### config.mk
export PLATFORM = asap7
export DESIGN_NAME = spi_master_ctrl
export DESIGN_NICKNAME = d
export VERILOG_FILES = /design/src/rtl/spi_pkg.sv /design/src/rtl/spi_sck_gen.sv /design/src/rtl/spi_master_ctrl.sv
export SDC_FILE = /design/constraint.sdc
export NUM_CORES = 1
export LEC_CHECK = 0
export BUFFER_PORTS_ARGS = -buffer_cell BUFx2_ASAP7_75t_R
export CAP_MARGIN = 10
export CELL_PAD_IN_SITES_DETAIL_PLACEMENT = 0
export CELL_PAD_IN_SITES_GLOBAL_PLACEMENT = 1
export CORE_MARGIN = 2.5
export CORE_UTILIZATION = 40
export CORNER = TC
export DETAILED_ROUTE_END_ITERATION = 6
export GPL_ROUTABILITY_DRIVEN = 0
export PLACE_DENSITY_LB_ADDON = 0.1
export SLEW_MARGIN = 20
export SYNTH_ARGS = -nofsm -noshare
export SYNTH_HDL_FRONTEND = slang
export SYNTH_SLANG_ARGS = --single-unit
### constraint.sdc
# times in ps, capacitances in fF
create_clock -name RW_clock -period 290 [get_ports RW_clock]
set_input_delay 58 -clock RW_clock [delete_from_list [all_inputs] [get_ports RW_clock]]
set_output_delay 58 -clock RW_clock [all_outputs]
set_load 3 [all_outputs]
### src/rtl/spi_pkg.sv
// Shared definitions for the SPI master controller: FSM states, SPI mode
// encodings and transfer geometry.
package spi_pkg;

  typedef enum logic [2:0] {
    ST_IDLE,
    ST_LOAD,
    ST_LEAD,
    ST_SHIFT,
    ST_TRAIL,
    ST_UNLOAD,
    ST_DONE
  } spi_state_e;

  // SPI modes encoded as {CPOL, CPHA}
  localparam logic [1:0] MODE0 = 2'b00;
  localparam logic [1:0] MODE1 = 2'b01;
  localparam logic [1:0] MODE2 = 2'b10;
  localparam logic [1:0] MODE3 = 2'b11;

  localparam int BITS_PER_XFER  = 8;
  localparam int EDGES_PER_XFER = 2 * BITS_PER_XFER;

endpackage

### src/rtl/spi_sck_gen.sv
// SCK generator: half-period divider, half-period (edge) counter and the
// registered sck toggle used while the controller is shifting.
module spi_sck_gen
  import spi_pkg::*;
#(
  parameter int DIV_W = 8
) (
  input  logic             RW_clock,
  input  logic             rst,
  input  logic             run,
  input  logic [DIV_W-1:0] clk_div,
  input  logic             cpol,
  output logic             sck,
  output logic             half_tick,
  output logic             last_edge
);

  logic             active_q;
  logic [DIV_W-1:0] div_cnt_q;
  logic [4:0]       edge_cnt_q;
  logic             sck_q;
  logic             hp_end;

  // div_cnt_q is the position inside the current half-period; the toggle
  // lands on the edge that opens a half-period so sck changes in its first cycle.
  assign hp_end    = active_q && (div_cnt_q == clk_div);
  assign half_tick = hp_end;
  assign last_edge = active_q && (edge_cnt_q == 5'(EDGES_PER_XFER - 1));
  assign sck       = sck_q;

  always_ff @(posedge RW_clock) begin
    if (rst) begin
      active_q   <= 1'b0;
      div_cnt_q  <= '0;
      edge_cnt_q <= '0;
      sck_q      <= 1'b0;
    end else if (!run) begin
      active_q   <= 1'b0;
      div_cnt_q  <= '0;
      edge_cnt_q <= '0;
      sck_q      <= cpol;
    end else begin
      active_q <= 1'b1;
      if (!active_q || hp_end) begin
        sck_q     <= ~sck_q;
        div_cnt_q <= '0;
      end else begin
        div_cnt_q <= div_cnt_q + DIV_W'(1);
      end
      if (hp_end) begin
        edge_cnt_q <= edge_cnt_q + 5'd1;
      end
    end
  end

endmodule

### src/rtl/spi_master_ctrl.sv
// SPI master transfer controller: sequences load, lead, 16 sck half-periods,
// trail, unload and a one-cycle done pulse around an external shift register.
module spi_master_ctrl
  import spi_pkg::*;
#(
  parameter int DIV_W         = 8,
  parameter bit LEAD_TRAIL_EN = 1'b1
) (
  input  logic             RW_clock,
  input  logic             rst,
  input  logic             start,
  input  logic             abort,
  input  logic [7:0]       tx_data,
  input  logic [DIV_W-1:0] clk_div,
  input  logic             cpol_in,
  input  logic             cpha_in,
  input  logic [7:0]       sr_data_out,
  output logic [7:0]       sr_data,
  output logic             sr_ld,
  output logic             sr_en,
  output logic             sr_unld,
  output logic             sr_ckp,
  output logic             sr_cke,
  output logic             sck,
  output logic             ss_n,
  output logic             busy,
  output logic             done,
  output logic [7:0]       rx_data
);

  spi_state_e       state_q, state_d;
  logic [7:0]       sr_data_q, rx_data_q;
  logic [DIV_W-1:0] clk_div_q, phase_cnt_q;
  logic             cpol_q, cpha_q;
  logic             ss_n_q, sr_ld_q, sr_en_q, sr_unld_q, busy_q, done_q;
  logic             accept, phase_end, run, cpol_src;
  logic             sck_half_tick, sck_last_edge;

  // start is a level request honoured only in IDLE with abort low; abort is a
  // level cancel honoured in every other state. Neither needs a handshake back.
  assign accept    = (state_q == ST_IDLE) && start && !abort;
  assign phase_end = (phase_cnt_q == clk_div_q);
  assign cpol_src  = accept ? cpol_in : cpol_q;
  assign run       = (state_d == ST_SHIFT);

  always_comb begin
    state_d = state_q;
    unique case (state_q)
      ST_IDLE:   if (accept) state_d = ST_LOAD;
      ST_LOAD:   state_d = LEAD_TRAIL_EN ? ST_LEAD : ST_SHIFT;
      ST_LEAD:   if (phase_end) state_d = ST_SHIFT;
      ST_SHIFT:  if (sck_half_tick && sck_last_edge)
                   state_d = LEAD_TRAIL_EN ? ST_TRAIL : ST_UNLOAD;
      ST_TRAIL:  if (phase_end) state_d = ST_UNLOAD;
      ST_UNLOAD: state_d = ST_DONE;
      ST_DONE:   state_d = ST_IDLE;
      default:   state_d = ST_IDLE;
    endcase
    if (abort && (state_q != ST_IDLE)) state_d = ST_IDLE;
  end

  // Outputs are registered from the next state so they line up with it.
  always_ff @(posedge RW_clock) begin
    if (rst) begin
      state_q     <= ST_IDLE;
      sr_data_q   <= '0;
      rx_data_q   <= '0;
      clk_div_q   <= '0;
      phase_cnt_q <= '0;
      cpol_q      <= 1'b0;
      cpha_q      <= 1'b0;
      ss_n_q      <= 1'b1;
      sr_ld_q     <= 1'b0;
      sr_en_q     <= 1'b0;
      sr_unld_q   <= 1'b0;
      busy_q      <= 1'b0;
      done_q      <= 1'b0;
    end else begin
      state_q <= state_d;
      if (accept) begin
        sr_data_q <= tx_data;
        clk_div_q <= clk_div;
        cpol_q    <= cpol_in;
        cpha_q    <= cpha_in;
      end
      if ((state_d == state_q) && ((state_q == ST_LEAD) || (state_q == ST_TRAIL)))
        phase_cnt_q <= phase_cnt_q + DIV_W'(1);
      else
        phase_cnt_q <= '0;
      ss_n_q    <= !(state_d inside {ST_LOAD, ST_LEAD, ST_SHIFT, ST_TRAIL});
      sr_ld_q   <= (state_d == ST_LOAD);
      sr_en_q   <= (state_d == ST_SHIFT);
      sr_unld_q <= (state_d == ST_UNLOAD);
      busy_q    <= (state_d != ST_IDLE);
      done_q    <= (state_d == ST_DONE);
      if (state_d == ST_DONE) rx_data_q <= sr_data_out;
    end
  end

  spi_sck_gen #(
    .DIV_W(DIV_W)
  ) u_sck_gen (
    .RW_clock (RW_clock),
    .rst      (rst),
    .run      (run),
    .clk_div  (clk_div_q),
    .cpol     (cpol_src),
    .sck      (sck),
    .half_tick(sck_half_tick),
    .last_edge(sck_last_edge)
  );

  assign sr_data = sr_data_q;
  assign sr_ld   = sr_ld_q;
  assign sr_en   = sr_en_q;
  assign sr_unld = sr_unld_q;
  assign sr_ckp  = cpol_q;
  assign sr_cke  = cpha_q;
  assign ss_n    = ss_n_q;
  assign busy    = busy_q;
  assign done    = done_q;
  assign rx_data = rx_data_q;

endmodule

### asap7_excerpts/config.mk
# Some lines of asap7/config.mk
# A value set with ?= is a default, which the design's own settings replace.
export DONT_USE_CELLS          = *x1p*_ASAP7* *xp*_ASAP7*
export DONT_USE_CELLS          += SDF* ICG*
export IO_PLACER_H             ?= M4
export IO_PLACER_V             ?= M5
export MIN_ROUTING_LAYER       ?= M2
export MIN_CLK_ROUTING_LAYER   ?= M4
export MAX_ROUTING_LAYER       ?= M7
### asap7_excerpts/tech.lef
# Some lines of asap7/lef/asap7_tech_1x_201209.lef
LAYER M2
  TYPE ROUTING ;
  DIRECTION HORIZONTAL ;
  WIDTH 0.018 ;
  PITCH 0.045 0.036 ;
END M2
LAYER M3
  TYPE ROUTING ;
  DIRECTION VERTICAL ;
  PITCH 0.036 ;
  WIDTH 0.018 ;
END M3
LAYER M4
  TYPE ROUTING ;
  DIRECTION HORIZONTAL ;
  PITCH 0.048 ;
  WIDTH 0.024 ;
END M4
LAYER M5
  TYPE ROUTING ;
  DIRECTION VERTICAL ;
  PITCH 0.048 ;
  WIDTH 0.024 ;
END M5
LAYER M6
  TYPE ROUTING ;
  DIRECTION HORIZONTAL ;
  PITCH 0.064 ;
  WIDTH 0.032 ;
END M6
LAYER M7
  TYPE ROUTING ;
  DIRECTION VERTICAL ;
  PITCH 0.064 ;
  WIDTH 0.032 ;
  TYPE ROUTING ;
  DIRECTION VERTICAL ;
END M7
# Some lines of asap7/lef/asap7sc7p5t_28_R_1x_220121a.lef
SITE asap7sc7p5t
  CLASS CORE ;
  SIZE 0.054 BY 0.270 ;
END asap7sc7p5t
### asap7_excerpts/setRC.tcl
# Some lines of asap7/setRC.tcl
# Resistance in kohm and capacitance in fF, per um of wire. Final timing uses extracted values instead.
set_layer_rc -layer M2 -resistance 4.62311E-02 -capacitance 1.84542E-01
set_layer_rc -layer M3 -resistance 3.63251E-02 -capacitance 1.53955E-01
set_layer_rc -layer M4 -resistance 2.03083E-02 -capacitance 1.89434E-01
set_layer_rc -layer M5 -resistance 1.93005E-02 -capacitance 1.71593E-01
set_layer_rc -layer M6 -resistance 1.18619E-02 -capacitance 1.76146E-01
set_layer_rc -layer M7 -resistance 1.25311E-02 -capacitance 1.47030E-01
set_wire_rc -signal -resistance 3.23151E-02 -capacitance 1.73323E-01
set_wire_rc -clock -resistance 5.13971E-02 -capacitance 1.44549E-01
### asap7_excerpts/cells.lib
/* An excerpt, not the whole library; the values are those that the flow read. Cells: for some kinds
   of gate, the type with the most total area after synthesis of the first run. Some cells of the
   worst setup path after layout of the first run are included. Delay tables are given for some arcs
   of that path. Where several tables fit an arc's edges, the slowest sets its delay; tables that
   set no delay on this path are left out. Units and nominal conditions, the same in each file, are
   given once. Other cells, attributes and tables are omitted. */
/* asap7/lib/NLDM/asap7sc7p5t_INVBUF_RVT_TT_nldm_220122.lib.gz */
library (asap7sc7p5t_INVBUF_RVT_TT_nldm_211120) {
  delay_model : table_lookup;
  capacitive_load_unit (1,ff);
  leakage_power_unit : "1pW";
  time_unit : "1ps";
  voltage_unit : "1V";
  nom_temperature : 25;
  nom_voltage : 0.7;
  operating_conditions (PVT_0P7V_25C) {
    process : 1;
    temperature : 25;
    voltage : 0.7;
  }
  cell (INVx1_ASAP7_75t_R) {
    area : 0.04374;
    leakage_power () {
      value : 51.1588;
    }
    pin (Y) {
      direction : output;
      function : "!A";
      max_capacitance : 46.08;
    }
    pin (A) {
      direction : input;
      capacitance : 0.619928;
    }
  }
}
/* asap7/lib/NLDM/asap7sc7p5t_OA_RVT_TT_nldm_211120.lib.gz */
library (asap7sc7p5t_OA_RVT_TT_nldm_211120) {
  cell (OA211x2_ASAP7_75t_R) {
    area : 0.11664;
    leakage_power () {
      value : 158.446;
    }
    pin (Y) {
      direction : output;
      function : "(A1 * B * C) + (A2 * B * C)";
      max_capacitance : 92.16;
    }
    pin (A1) {
      direction : input;
      capacitance : 0.488092;
    }
    pin (A2) {
      direction : input;
      capacitance : 0.516908;
    }
    pin (B) {
      direction : input;
      capacitance : 0.393812;
    }
    pin (C) {
      direction : input;
      capacitance : 0.404454;
    }
  }
}
/* asap7/lib/NLDM/asap7sc7p5t_SEQ_RVT_TT_nldm_220123.lib */
library (asap7sc7p5t_SEQ_RVT_TT_nldm_220123) {
  lu_table_template (delay_template_7x7) {
    variable_1 : input_net_transition;
    variable_2 : total_output_net_capacitance;
  }
  cell (DFFHQNx1_ASAP7_75t_R) {
    area : 0.2916;
    leakage_power () {
      value : 229.737;
    }
    pin (QN) {
      direction : output;
      function : "IQN";
      max_capacitance : 46.08;
      timing () {
        related_pin : "CLK";
        timing_sense : non_unate;
        timing_type : rising_edge;
        cell_fall (delay_template_7x7) {
          index_1 ("5, 10, 20, 40, 80, 160, 320");
          index_2 ("0.72, 1.44, 2.88, 5.76, 11.52, 23.04, 46.08");
          values ( \
            "45.3965, 50.6291, 58.9449, 71.3712, 92.0028, 130.155, 205.035", \
            "47.1353, 52.3665, 60.6831, 73.1098, 93.7363, 131.906, 206.78", \
            "50.4067, 55.6394, 63.9543, 76.3841, 97.0178, 135.181, 210.049", \
            "56.0443, 61.2689, 69.5821, 82.014, 102.663, 140.816, 215.688", \
            "63.7522, 69.0054, 77.3232, 89.7627, 110.403, 148.556, 223.446", \
            "74.2208, 79.4393, 87.7537, 100.194, 120.85, 159.017, 233.905", \
            "88.24, 93.4425, 101.744, 114.199, 134.848, 173.039, 247.907" \
          );
        }
      }
    }
    pin (CLK) {
      direction : input;
      capacitance : 0.474736;
    }
    pin (D) {
      direction : input;
      capacitance : 0.558822;
    }
    ff (IQN,IQNN) {
      clocked_on : "CLK";
      next_state : "!D";
    }
  }
}
/* asap7/lib/NLDM/asap7sc7p5t_SIMPLE_RVT_TT_nldm_211120.lib.gz */
library (asap7sc7p5t_SIMPLE_RVT_TT_nldm_211120) {
  lu_table_template (delay_template_7x7_x1) {
    variable_1 : input_net_transition;
    variable_2 : total_output_net_capacitance;
  }
  cell (NAND2x1_ASAP7_75t_R) {
    area : 0.08748;
    leakage_power () {
      value : 91.2355;
    }
    pin (Y) {
      direction : output;
      function : "(!A) + (!B)";
      max_capacitance : 46.08;
    }
    pin (A) {
      direction : input;
      capacitance : 0.990183;
    }
    pin (B) {
      direction : input;
      capacitance : 0.990331;
    }
  }
  cell (OR5x1_ASAP7_75t_R) {
    area : 0.11664;
    pin (Y) {
      direction : output;
      function : "(A) + (B) + (C) + (D) + (E)";
      max_capacitance : 46.08;
      timing () {
        related_pin : "A";
        timing_sense : positive_unate;
        timing_type : combinational;
        cell_fall (delay_template_7x7_x1) {
          index_1 ("5, 10, 20, 40, 80, 160, 320");
          index_2 ("0.72, 1.44, 2.88, 5.76, 11.52, 23.04, 46.08");
          values ( \
            "36.8071, 41.353, 48.6272, 60.4878, 81.0012, 119.188, 194.038", \
            "37.5952, 42.1319, 49.4016, 61.2732, 81.7868, 119.969, 194.811", \
            "39.6662, 44.2094, 51.4692, 63.3391, 83.8925, 122.037, 196.901", \
            "45.0645, 49.4377, 56.6735, 68.7139, 89.2753, 127.391, 202.287", \
            "54.0777, 58.7202, 66.1094, 78.1715, 98.5103, 136.784, 211.576", \
            "67.3983, 72.0429, 79.4528, 91.5553, 112.456, 150.986, 225.877", \
            "86.2569, 91.3005, 98.9752, 111.239, 132.192, 170.899, 246.521" \
          );
        }
      }
    }
    pin (A) {
      direction : input;
      capacitance : 0.516661;
    }
    pin (B) {
      direction : input;
      capacitance : 0.469667;
    }
    pin (C) {
      direction : input;
      capacitance : 0.468006;
    }
    pin (D) {
      direction : input;
      capacitance : 0.468636;
    }
    pin (E) {
      direction : input;
      capacitance : 0.505944;
    }
  }
  cell (XOR2x2_ASAP7_75t_R) {
    area : 0.16038;
    leakage_power () {
      value : 239.295;
    }
    pin (Y) {
      direction : output;
      function : "(A * !B) + (!A * B)";
      max_capacitance : 92.16;
      timing () {
        related_pin : "B";
        timing_sense : negative_unate;
        timing_type : combinational;
        when : "A";
        cell_rise (delay_template_7x7_x1) {
          index_1 ("5, 10, 20, 40, 80, 160, 320");
          index_2 ("1.44, 2.88, 5.76, 11.52, 23.04, 46.08, 92.16");
          values ( \
            "32.5345, 36.3248, 42.84, 54.7157, 77.7193, 123.356, 214.509", \
            "34.2749, 38.0655, 44.5554, 56.4433, 79.4343, 125.095, 216.234", \
            "37.7394, 41.5295, 48.0387, 59.902, 82.9035, 128.555, 219.702", \
            "43.6157, 47.4716, 53.9766, 65.8144, 88.7999, 134.452, 225.6", \
            "52.0016, 55.7896, 62.2897, 74.1808, 97.1982, 142.854, 233.986", \
            "63.9462, 67.7605, 74.2719, 86.1931, 109.219, 154.952, 246.014", \
            "81.2097, 85.0174, 91.5746, 103.507, 126.559, 172.199, 263.328" \
          );
        }
      }
    }
    pin (A) {
      direction : input;
      capacitance : 0.920837;
    }
    pin (B) {
      direction : input;
      capacitance : 0.972031;
    }
  }
}
==> The excerpt's cells in the synthesized netlist of the first run <==
{ "synth_cell_usage": {"columns": ["cell", "n", "area_um2"], "rows": [
  ["DFFHQNx1", 57, 16.621],
  ["XOR2x2", 26, 4.170],
  ["OA211x2", 27, 3.149],
  ["NAND2x1", 34, 2.974],
  ["INVx1", 34, 1.487],
  ["OR5x1", 1, 0.117],
  ["other types (22)", 86, 8.675],
  ["all cells", 265, 37.194]
]} }

==> Worst setup path after layout of the first run, arc by arc <==
Extracted parasitics: loads include the wires, and delays are computed at the effective capacitance, not at the whole load.
{ "layout_path_start": {"path_kind": "reg2reg", "launch_clk_at_ps": 60.5} }
{ "layout_path_arcs": {"columns": ["cell", "arc", "edge_in_out", "wire_delay_in_ps", "in_slew_ps", "fanout", "load_fF", "arc_delay_ps", "t_out_ps"], "rows": [
  ["DFFHQNx1", "CLK -> QN", "rise -> fall", 0.0, 29.4, 3, 2.89, 66.5, 127.0],
  ["XOR2x2", "B -> Y", "fall -> fall", 0.3, 35.4, 1, 0.66, 32.1, 159.4],
  ["OR4x1", "B -> Y", "fall -> fall", 0.1, 9.5, 5, 4.41, 51.3, 210.8],
  ["OR5x1", "A -> Y", "fall -> fall", 0.9, 41.3, 2, 1.61, 50.5, 262.1],
  ["BUFx3", "A -> Y", "fall -> fall", 0.2, 23.1, 2, 2.01, 23.9, 286.2],
  ["XOR2x2", "B -> Y", "fall -> rise", 0.1, 9.6, 1, 0.58, 31.9, 318.2],
  ["AND2x2", "B -> Y", "rise -> rise", 0.0, 8.9, 1, 0.60, 18.6, 336.8]
]} }
{ "layout_path_end": {"arrival_ps": 336.8, "required_time_ps": 338.7, "setup_slack_ps": 1.9} }

==> results of run 1 <==
power breakdown:
| group | internal, uW | total, uW | leakage [uW] | switching (uW) |
|---|---|---|---|---|
| combinational | 44.3 | 81.2 | 0.0322 | 36.9 |
| sequential | 244 | 250 | 0.0126 | 6.67 |
| clock | 71.5 | 156 | 0.00154 | 84.0 |
| total | 359 | 487 | 0.0463 | 128 |
cell usage after synthesis, types with 2 or more instances:
cell type / instances
BUFx2: 11
AND3x1: 12
INVx1: 34
AND2x2: 10
OA21x2: 2
AO21x1: 3
NOR2x1: 2
XNOR2x2: 2
OA211x2: 27
DFFHQNx1: 57
OAI21x1: 9
OR2x2: 3
AND4x1: 3
OR4x1: 6
NAND2x1: 34
XOR2x2: 26
OR3x1: 13
worst max-delay path: stages, from the launching register on:
cell and delay, ps:
DFFHQNx1 67, XOR2x2 32, OR4x1 51, OR5x1 50, BUFx3 24, XOR2x2 32
AND2x2 19
logic make-up (layout without fill, tap and decap cells):
logic type	Yosys count	in the layout	synth area share, %
DFF	57	57	44.69
xor gates and xnor gates	29	29	12.54
and+or+nand+nor	89	90	22.30
AOI/OAI and AO/OA	44	44	13.92
buffers and inverters	46	138	6.546
cell usage in the layout, fill, tap and decap left out, types with 2 or more instances in the layout:
cell	synthesis	layout
BUFx6f	1	4
OA211x2	27	27
XNOR2x2	2	2
DFFHQNx1	57	57
AND2x2	10	10
BUFx4f	0	4
OR3x1	13	13
AO21x1	3	3
INVx1	34	34
BUFx3	0	31
XOR2x2	26	26
OA21x2	2	2
OAI21x1	9	9
AND3x1	12	12
BUFx2	11	63
AND4x1	3	3
OR2x2	3	3
NAND2x1	34	34
NOR2x1	2	2
AND3x4	1	2
OR4x1	6	6
per-layer routing:
layer | vias to the layer above | share of wire (%) | wire length (um) | GRT usage (%)
M1 | 1057 | - | - | -
M2 | 1304 | 40 | 292 | 8.628
M3 | 116 | 44 | 326 | 7.473
M4 | 50 | 7.0 | 52 | 2.196
M5 | 0 | 8.9 | 66 | 2.725
M6 | 0 | 0 | 0 | 0
M7 | - | 0 | 0 | 0
worst max-delay path by stage:
stage / depth (start not counted) / to / slack, ps / startpoint
3_5_place_dp: 6 / u_sck_gen.edge_cnt_q[2] / 0.2 / clk_div_q[5]
5_1_grt: 6 / u_sck_gen.edge_cnt_q[2] / -8 / clk_div_q[5]
4_1_cts: 6 / u_sck_gen.edge_cnt_q[2] / -0.8 / clk_div_q[0]
6_report: 6 / u_sck_gen.edge_cnt_q[2] / 2 / clk_div_q[5]
2_1_floorplan: 6 / u_sck_gen.edge_cnt_q[4] / 0.4 / u_sck_gen.div_cnt_q[3]
3_3_place_gp: 6 / u_sck_gen.edge_cnt_q[2] / 1 / clk_div_q[0]
registers in the layout (all words and copies together), names as in the netlist:
signal / flops
rx_data: 8
busy: 1
ss_n: 1
phase_cnt_q: 8
sr_data: 8
state_q: 3
u_sck_gen.div_cnt_q: 8
sr_ld: 1
done: 1
u_sck_gen.sck: 1
clk_div_q: 8
sr_en: 1
sr_ckp: 1
sr_unld: 1
u_sck_gen.edge_cnt_q: 5
sr_cke: 1
stage by stage:
stage	instances	worst slack (ps)	cell area [um^2]
finish	426	1.935	47.24
detailed placement	405	0.1784	45.02
floorplan	265	0.4149	37.19
global placement	405	1.162	45.02
global route	426	-7.781	47.24
CTS	423	-0.8159	46.69
final cells by class:
type	count	area [um^2]
inverter	34	1.487
clock buffer	14	1.327
fill	487	40.50
tap	68	1.983
sequential	57	16.62
multi-input combinational	163	18.52
clock inverter	1	0.07290
timing repair buffer	89	7.232
what timing repair did:
item / in CTS / in global routing
gates cloned: 0 / 1
setup endpoints to repair: 2 / 15
resized for setup: 0 / 2
pin swaps: 2 / 8
hold endpoints to repair: 0 / 0
setup buffers: 3 / 2
==> key figures, run 1 <==
STA
  • RSZ-0062 raised after global routing: true
  • Final-report hold violation count: 0
  • Final period util: 99.33%
  • TNS Setup: 0 ps
  • Worst-margin pin slew: 78.88 ps
  • Clock skew: approximately 5.4 ps
  • Crit path time final: about 290 ps
  • Worst rel slew slack: between 70 and 80%
  • Peak Freq: 3471 MHz
  • Slew Viols, Final: 0
  • Final-report setup violation count: 0
  • Final hold slack: between 10 and 15 ps

Worst setup path
  • Critical Path Fanout Max: 5
  • Worst path arrival time: 337 ps
  • RR Endpoint: u_sck_gen.edge_cnt_q[2]
  • CP Data Required Time: 339 ps
  • CP Capture Type: flop
  • Crit Reg-Reg Startpoint: clk_div_q[5]
  • Reg2reg path depth: 6
  • Worst Setup Start Kind: flop
  • FF-to-FF setup slack: about 1.9 ps
  • WS Path Type: flop to flop

Routing
  • Final WL: about 740 um
  • DR pass1 iterations: 4
  • Via-to-Cell Ratio: roughly 5.9
  • DR WL/cell: roughly 1.7 um
  • Final ANT Viol Nets: 0
  • Drt initial violations: 60
  • Routed vias: 2,527
  • DRC errors left: 0

Hold path
  • Hold_sp: rst
  • Hold Crit Endpoint: state_q[2]
  • Cell depth of the worst hold path: 2
  • Worst Hold Class: primary input to flop

Pwr
  • Post-route total power: 487.0 uW
  • Leak Pwr: 0.04630 uW
  • Cell Pwr Density: 10,310 nW/um^2
  • VDD IR max: 0.002468 V

Placed design
  • Input/output buffers: 54
  • DP HPWL: ~560 um

Synth
  • Synth area leaders: DFFHQNx1 45%, XOR2x2 11%, OA211x2 8.5%, NAND2x1 8.0%, INVx1 4.0%
  • Seq cells post-synth: between 50 and 60
  • Top-area cell type share of the netlist area: 44.69%
  • Sequential cell area fraction in the yosys report: around 45%
  • Syn Inst Count: 265
  • Synth area leader: DFFHQNx1
  • Asr flop ratio synth: 0%
  • Main synth FF type: DFFHQNx1
  • Cell variety after synth: 28
  • Post-synthesis net count: 295
  • Syn Std Cell Area: 37.19 um^2
  • Synth warn: 1
  • Syn avg cell area: 0.1404 um^2

Clock network
  • CTS Hold Bufs: 0
  • CTS Sinks: 57
  • CTS Root Cell: BUFx2
  • Clock slew at reported path FFs: a little under 30 ps
  • TritonCTS clock tree: done
  • CTS Buffer Depth: 2
  • CTS H-Tree Depth: 3
  • Worst-Skew Late Latency: a little over 60 ps
  • CTS buffer count: 9

Global routing
  • Grt total ovfl: 0
  • Vias in the first global route: approximately 2,400
  • Gr usage total: 4.246%
  • Global-route wire length before repair: about 1200 um
  • Largest net degree at the start of global routing: 38

Floorplanning
  • Core footprint: roughly 90 um^2
  • Die Width: between 10 and 15 um
  • Cell Rows: 34
  • Top Ports: 55
  • Die Span Y: 14.64 um
  • Initial Utilization: 42.39%
  • Area of the die: about 210 um^2

Layout
  • Area Overhead vs Synth: 27.01%
  • Antenna diode count: 0
  • Final core utilization: 53.84%
  • Share of cells above drive strength 1: 50.28%
  • Layout Nets: 384

Job
  • Max_cap viols: 0

Run status
  • Status: completed
Power figures use the tool's default switching activity.
==> run 2: changes to the inputs <==
--- a/config.mk
+++ b/config.mk
@@ -5,7 +5,7 @@
 export SDC_FILE = /design/constraint.sdc
 export NUM_CORES = 1
 export LEC_CHECK = 0
-export BUFFER_PORTS_ARGS = -buffer_cell BUFx2_ASAP7_75t_R
+export BUFFER_PORTS_ARGS = -buffer_cell BUFx4_ASAP7_75t_R
 export CAP_MARGIN = 10
 export CELL_PAD_IN_SITES_DETAIL_PLACEMENT = 0
 export CELL_PAD_IN_SITES_GLOBAL_PLACEMENT = 1
==> run 2 against run 1 <==
Final cell count is 1.2% higher. Setup slack better by 1.0 ps. Critical path depth unchanged. Via count up 0.20%. Critical path type unchanged. Worst hold slack improved by 0.69 ps. Largest power group unchanged. Total power grew 11%. Critical endpoint is now u_sck_gen.edge_cnt_q[4]. Highest routed layer unchanged.
==> key figures, run 2 (same netlist as run 1, synthesis figures left out) <==
Routing
  • M3 wire len: 335 um (was 326 um)
  • Final WL: 759 um (was 738 um)
  • Drt initial violations: 58 (was 60)
  • Routed vias: 2,532 (was 2,527)
  • M4 WL: 47 um (was 52 um)
  • DR pass1 iterations: 3 (was 4)
  • DR WL/cell: 1.761 um (was 1.732 um)
  • DRC errors left: 0 (unchanged)
  • Via-to-Cell Ratio: 5.875 (was 5.932)
  • Final ANT Viol Nets: 0 (unchanged)
  • Wl on M2: 310 um (was 292 um)

Worst setup path
  • Slowest stage delay, CP: 68 ps (was 67 ps)
  • Worst path arrival time: 335 ps (was 337 ps)
  • FF-to-FF setup slack: 3 ps (was 2 ps)
  • Crit Reg-Reg Startpoint: clk_div_q[1] (was clk_div_q[5])
  • WS Path Type: flop to flop (unchanged)
  • Slowest-stage cell, CP: DFFHQNx1 (unchanged)
  • CP Data Required Time: 338 ps (was 339 ps)
  • CP Capture Type: flop (unchanged)
  • Critical Path Stages: 6 (unchanged)
  • CP delay by family, top: simple AND/OR/NAND/NOR gates (unchanged)
  • Setup crit end: u_sck_gen.edge_cnt_q[4] (was u_sck_gen.edge_cnt_q[2])
  • Bufs and invs on worst path: 0 (was 1)
  • Critical path, cell by cell: XOR2x2 > OR4x1 > OR5x1 > OR3x1 > XNOR2x1 > AND2x4 (was XOR2x2 > OR4x1 > OR5x1 > BUFx3 > XOR2x2 > AND2x2)
  • CP Launch Point: clk_div_q[1] (was clk_div_q[5])
  • Critical Path Fanout Max: 3 (was 5)
  • RR Endpoint: u_sck_gen.edge_cnt_q[4] (was u_sck_gen.edge_cnt_q[2])
  • Worst Setup Start Kind: flop (unchanged)
  • Reg2reg path depth: 6 (unchanged)

Layout
  • Post-route cell area: 49.72 um^2 (was 47.24 um^2)
  • Layout Nets: 388 (was 384)
  • Share of cells above drive strength 1: 50.96% (was 50.28%)
  • Area Overhead vs Synth: 33.67% (was 27.01%)
  • Antenna diode count: 0 (unchanged)
  • Fillers: 465 (was 487)
  • Most frequent cells in the layout: 57 x DFFHQNx1, 54 x BUFx4, 34 x INVx1, 34 x NAND2x1, 34 x BUFx3 (was 63 x BUFx2, 57 x DFFHQNx1, 34 x INVx1, 34 x NAND2x1, 31 x BUFx3)
  • Commonest non-fill, non-tap cell in the layout: DFFHQNx1 (was BUFx2)

Floorplanning
  • Area of the die: 214.4 um^2 (unchanged)
  • Core footprint: 87.74 um^2 (unchanged)
  • Die Width: 14.64 um (unchanged)
  • Die Span Y: 14.64 um (unchanged)
  • Top Ports: 55 (unchanged)
  • Initial Utilization: 42.39% (unchanged)
  • Cell Rows: 34 (unchanged)

Job
  • Max_cap viols: 0 (unchanged)

Clock network
  • CTS Root Cell: BUFx2 (unchanged)
  • Clock slew at reported path FFs: 32 ps (was 29 ps)
  • CTS Sinks: 57 (unchanged)
  • CTS Buffer Depth: 2 (unchanged)
  • CTS H-Tree Depth: 3 (unchanged)
  • TritonCTS clock tree: done (unchanged)
  • CTS buffer count: 9 (unchanged)
  • Worst-Skew Late Latency: 62 ps (was 61 ps)

Pwr
  • Cell Pwr Density: 10,910 nW/um^2 (was 10,310 nW/um^2)
  • Leak Pwr: 0.05151 uW (was 0.04630 uW)
  • Post-route total power: 542.2 uW (was 487.0 uW)
  • VDD IR max: 0.004325 V (was 0.002468 V)

Run status
  • Status: completed (unchanged)

STA
  • Final period util: 98.98% (was 99.33%)
  • Crit path time final: 287.0 ps (was 288.1 ps)
  • Final-report hold violation count: 0 (unchanged)
  • Slew Viols, Final: 0 (unchanged)
  • Final-report setup violation count: 0 (unchanged)
  • Clock skew: 6.279 ps (was 5.366 ps)
  • Worst rel slew slack: 77.10% (was 75.35%)
  • RSZ-0062 raised after global routing: true (unchanged)
  • Setup ws final: 2.969 ps (was 1.935 ps)
  • Worst-margin pin slew: 73.27 ps (was 78.88 ps)
  • Peak Freq: 3484 MHz (was 3471 MHz)

Global routing
  • Grt total ovfl: 0 (unchanged)
  • Gr usage total: 4.405% (was 4.246%)
  • Vias in the first global route: 2,444 (was 2,406)
  • Global-route wire length before repair: 1199 um (was 1153 um)
  • Largest net degree at the start of global routing: 38 (unchanged)

Placed design
  • Placed cell area: 46.60 um^2 (was 45.02 um^2)
  • Setup WS pre-CTS: 0.5262 ps (was 0.1784 ps)
  • DP HPWL: 576.2 um (was 559.6 um)
  • Input/output buffers: 54 (unchanged)

Hold path
  • Worst Hold Class: primary input to flop (unchanged)
run 2: changes by cell type in the layout (fill, tap and decap cells not counted):
cell,change
AND5x1,+1
AND2x2,-1
AND2x4,+1
BUFx2,-54
BUFx10,+1
BUFx24,+1
BUFx3,+3
BUFx4f,-2
AND5x2,-1
BUFx4,+54
NOR3x1,-1
NOR3x2,+1
BUFx6f,+1
INVx3,+1
run 2: final cells by class:
| type | count | area (um^2) | share of cell area (%) |
|---|---|---|---|
| clock buffers | 14 | 1.735 | 3.490 |
| clock inverters | 2 | 0.1458 | 0.2933 |
| inverters | 34 | 1.487 | 2.991 |
| multi-input cells | 163 | 18.53 | 37.27 |
| flip-flops and latches | 57 | 16.62 | 33.43 |
| well taps | 68 | 1.983 | 3.988 |
| repair buffers | 93 | 9.215 | 18.53 |
run 2: through the flow:
step / std cells / TNS (ps) / hold slack (ps) / util (%)
finish: 431 / 0 / 15.19 / 56.66
floorplan: 265 / 0 / 55.41 / -
global route: 431 / -16.18 / 9.573 / 56.66
CTS: 428 / 0 / 12.50 / 56.02
detailed placement: 405 / 0 / 69.76 / 53.11
global placement: 405 / 0 / 69.03 / 53.11
run 2: what timing repair did:
item / in CTS / in global routing
endpoints found under the setup margin: 2 / 15
cloned: 0 / 1
resized for setup: 0 / 3
pin swaps: 2 / 10
setup buffers: 7 / 2
hold buffers: 0 / 0
run 2: routing by layer:
metal / global-route usage (%) / vias to the layer above / share of wire (%)
M1: - / 1066 / -
M7: 0 / - / 0
M4: 1.975 / 50 / 6.2
M3: 7.893 / 93 / 44
M5: 2.837 / 0 / 8.6
M2: 9.039 / 1323 / 41
M6: 0 / 0 / 0
run 2: power breakdown:
part	internal (uW)	total (uW)	switching [uW]
Combinational	54.5	93.6	39.0
Clock	109	199	89.9
Sequential	243	250	6.42
run 2: worst min-delay path by stage:
stage	startpoint	end	cells after the start
final	rst	state_q[2]	2
after global routing	rst	state_q[2]	2
after CTS	rst	state_q[2]	2
after detailed placement	phase_cnt_q[0]	phase_cnt_q[0]	1
after global placement	phase_cnt_q[0]	phase_cnt_q[0]	1
after floorplan	rst	sr_ld	1
==> run 3: changes to the inputs <==
--- a/config.mk
+++ b/config.mk
@@ -10,8 +10,9 @@
 export CELL_PAD_IN_SITES_DETAIL_PLACEMENT = 0
 export CELL_PAD_IN_SITES_GLOBAL_PLACEMENT = 1
 export CORE_MARGIN = 2.5
-export CORE_UTILIZATION = 40
+export CORE_UTILIZATION = 41
 export CORNER = TC
+export CTS_BUF_LIST = BUFx8_ASAP7_75t_R
 export DETAILED_ROUTE_END_ITERATION = 6
 export GPL_ROUTABILITY_DRIVEN = 0
 export PLACE_DENSITY_LB_ADDON = 0.1
==> constraint.sdc (replaced) <==
# times in ps, capacitances in fF
create_clock -name RW_clock -period 290 [get_ports RW_clock]
set_input_delay 29 -clock RW_clock [delete_from_list [all_inputs] [get_ports RW_clock]]
set_output_delay 29 -clock RW_clock [all_outputs]
set_load 3 [all_outputs]
==> run 3 against run 2 <==
Combinational power shrank 9.3%. Total power up 0.28%. Maximum frequency rose by 0.18%. Core utilization shrank 0.29 points. Final cell count down 1.4%. Non-clock buffer count shrank 6. Via count about the same. Register-to-register slack is essentially flat. Cell area fell by 1.6%. Critical path depth stayed put.
==> key figures, run 3 (same netlist as run 1, synthesis figures left out) <==
Worst setup path
  • CP Launch Point: clk_div_q[1] (unchanged)
  • Crit Reg-Reg Startpoint: clk_div_q[1] (unchanged)
  • Critical Path Fanout Max: 5 (was 3)
  • Worst Setup Start Kind: flop (unchanged)
  • WS Path Type: flop to flop (unchanged)
  • CP Capture Type: flop (unchanged)
  • CP Data Required Time: 338 ps (about the same)
  • Worst path arrival time: 335 ps (about the same)
  • Setup crit end: u_sck_gen.edge_cnt_q[4] (unchanged)
  • FF-to-FF setup slack: 3 ps (about the same)
  • RR Endpoint: u_sck_gen.edge_cnt_q[4] (unchanged)
  • Reg2reg path depth: 6 (unchanged)

Routing
  • DR WL/cell: 1.765 um (was 1.761 um)
  • Drt initial violations: 53 (was 58)
  • Final ANT Viol Nets: 0 (unchanged)
  • DR pass1 iterations: 3 (unchanged)
  • Routed vias: 2,531 (was 2,532)
  • Final WL: 750 um (was 759 um)
  • Via-to-Cell Ratio: 5.955 (was 5.875)
  • DRC errors left: 0 (unchanged)

Layout
  • Most frequent cells in the layout: 57 x DFFHQNx1, 54 x BUFx4, 35 x INVx1 (was 57 x DFFHQNx1, 54 x BUFx4, 34 x INVx1, 34 x NAND2x1, 34 x BUFx3)
  • Area Overhead vs Synth: 31.48% (was 33.67%)
  • Post-route cell area: 48.90 um^2 (was 49.72 um^2)
  • Commonest non-fill, non-tap cell in the layout: DFFHQNx1 (unchanged)
  • Antenna diode count: 0 (unchanged)
  • Final core utilization: 56.37% (was 56.66%)
  • Fillers: 495 (was 465)
  • Share of cells above drive strength 1: 49.58% (was 50.96%)
  • Layout Nets: 382 (was 388)

Floorplanning
  • Die Width: 14.52 um (was 14.64 um)
  • Cell Rows: 34 (unchanged)
  • Die Span Y: 14.52 um (was 14.64 um)
  • Initial Utilization: 42.87% (was 42.39%)
  • Top Ports: 55 (unchanged)
  • Core footprint: 86.75 um^2 (was 87.74 um^2)
  • Area of the die: 210.9 um^2 (was 214.4 um^2)

STA
  • Final-report setup violation count: 0 (unchanged)
  • Crit path time final: 286.5 ps (was 287.0 ps)
  • Worst-margin pin slew: 74.39 ps (was 73.27 ps)
  • Worst rel slew slack: 76.75% (was 77.10%)
  • Final period util: 98.80% (was 98.98%)
  • Setup ws final: 3.472 ps (was 2.969 ps)
  • Final hold slack: 12.00 ps (was 15.19 ps)
  • RSZ-0062 raised after global routing: true (unchanged)
  • Peak Freq: 3490 MHz (was 3484 MHz)
  • Final-report hold violation count: 0 (unchanged)
  • Slew Viols, Final: 0 (unchanged)
  • Clock skew: 2.461 ps (was 6.279 ps)

Job
  • Max_cap viols: 0 (unchanged)

Pwr
  • Post-route total power: 543.7 uW (was 542.2 uW)
  • VDD IR max: 0.002973 V (was 0.004325 V)
  • Leak Pwr: 0.05006 uW (was 0.05151 uW)
  • Cell Pwr Density: 11,120 nW/um^2 (was 10,910 nW/um^2)

Global routing
  • Vias in the first global route: 2,393 (was 2,444)
  • Largest net degree at the start of global routing: 38 (unchanged)
  • Gr usage total: 4.386% (was 4.405%)
  • Grt total ovfl: 0 (unchanged)
  • Global-route wire length before repair: 1165 um (was 1199 um)

Clock network
  • TritonCTS clock tree: done (unchanged)
  • CTS Buffer Depth: 2 (unchanged)
  • CTS Root Cell: BUFx8 (was BUFx2)
  • Worst-Skew Late Latency: 52 ps (was 62 ps)
  • CTS buffer count: 9 (unchanged)
  • CTS Sinks: 57 (unchanged)
  • Clock slew at reported path FFs: 14 ps (was 32 ps)
  • CTS H-Tree Depth: 3 (unchanged)

Placed design
  • Placed cell area: 46.25 um^2 (was 46.60 um^2)
  • Input/output buffers: 54 (unchanged)
  • DP HPWL: 572.6 um (was 576.2 um)
  • Setup WS pre-CTS: 0.5221 ps (was 0.5262 ps)

Run status
  • Status: completed (unchanged)

Hold path
  • Worst Hold Class: primary input to flop (unchanged)
run 3: changes by cell type in the layout (fill, tap and decap cells not counted), moves of 2 or more:
| cell | before | now |
|---|---|---|
| BUFx4f | 2 | 0 |
| BUFx3 | 34 | 31 |
| BUFx2 | 9 | 1 |
| BUFx6f | 5 | 1 |
| BUFx10 | 2 | 0 |
| BUFx8 | 0 | 9 |
| INVx2 | 0 | 3 |
run 3: area by class of cell:
class / instances / area, um^2 / share of cell area [%]
clock buffer: 9 / 1.575 / 3.220
timing repair buffer: 87 / 8.442 / 17.26
clock inverter: 7 / 0.4520 / 0.9243
tap: 68 / 1.983 / 4.055
inverter: 34 / 1.487 / 3.041
multi-input combinational: 163 / 18.34 / 37.51
sequential: 57 / 16.62 / 33.99
run 3: per-layer routing:
layer	share of wire (%)	GRT usage (%)	wire, um	vias to the layer above
M1	-	-	-	1053
M2	41	9.040	304	1327
M3	43	7.478	326	94
M4	5.9	1.918	44	57
M5	9.9	3.318	74	0
M6	0	0	0	0
M7	0	0	0	-
run 3: worst min-delay path by stage:
stage,startpoint,to,cells after the start
after global placement,rst,state_q[2],2
after global routing,abort,done,3
after CTS,abort,done,3
after floorplan,rst,sr_ld,1
after detailed placement,rst,state_q[2],2
final,abort,done,3
run 3: report_power, final:
group / switching [uW] / leakage [uW] / internal, uW
Sequential: 6.62 / 0.0126 / 247
Clock: 93.1 / 0.00258 / 112
Combinational: 36.2 / 0.0349 / 48.6
Total: 136 / 0.0501 / 408
run 3: metrics by stage:
step                      instances  TNS [ps]
after CTS                       420         0
after global placement          403         0
after global routing            425    -8.301
final                           425         0
after detailed placement        403         0
after floorplan                 265         0
run 3: worst max-delay path, cell delays in order, from the launching register on:
cell and delay, ps:
DFFHQNx1 62, XOR2x2 32, OR4x1 50, OR5x1 56, OR3x1 39, XNOR2x1 25
AND2x4 19
run 3: what timing repair did:
item,4_1_cts,5_1_grt
hold buffers,1,0
setup endpoints to repair,0,4
setup buffers,0,4
gates resized for setup,0,1
hold endpoints to repair,2,0
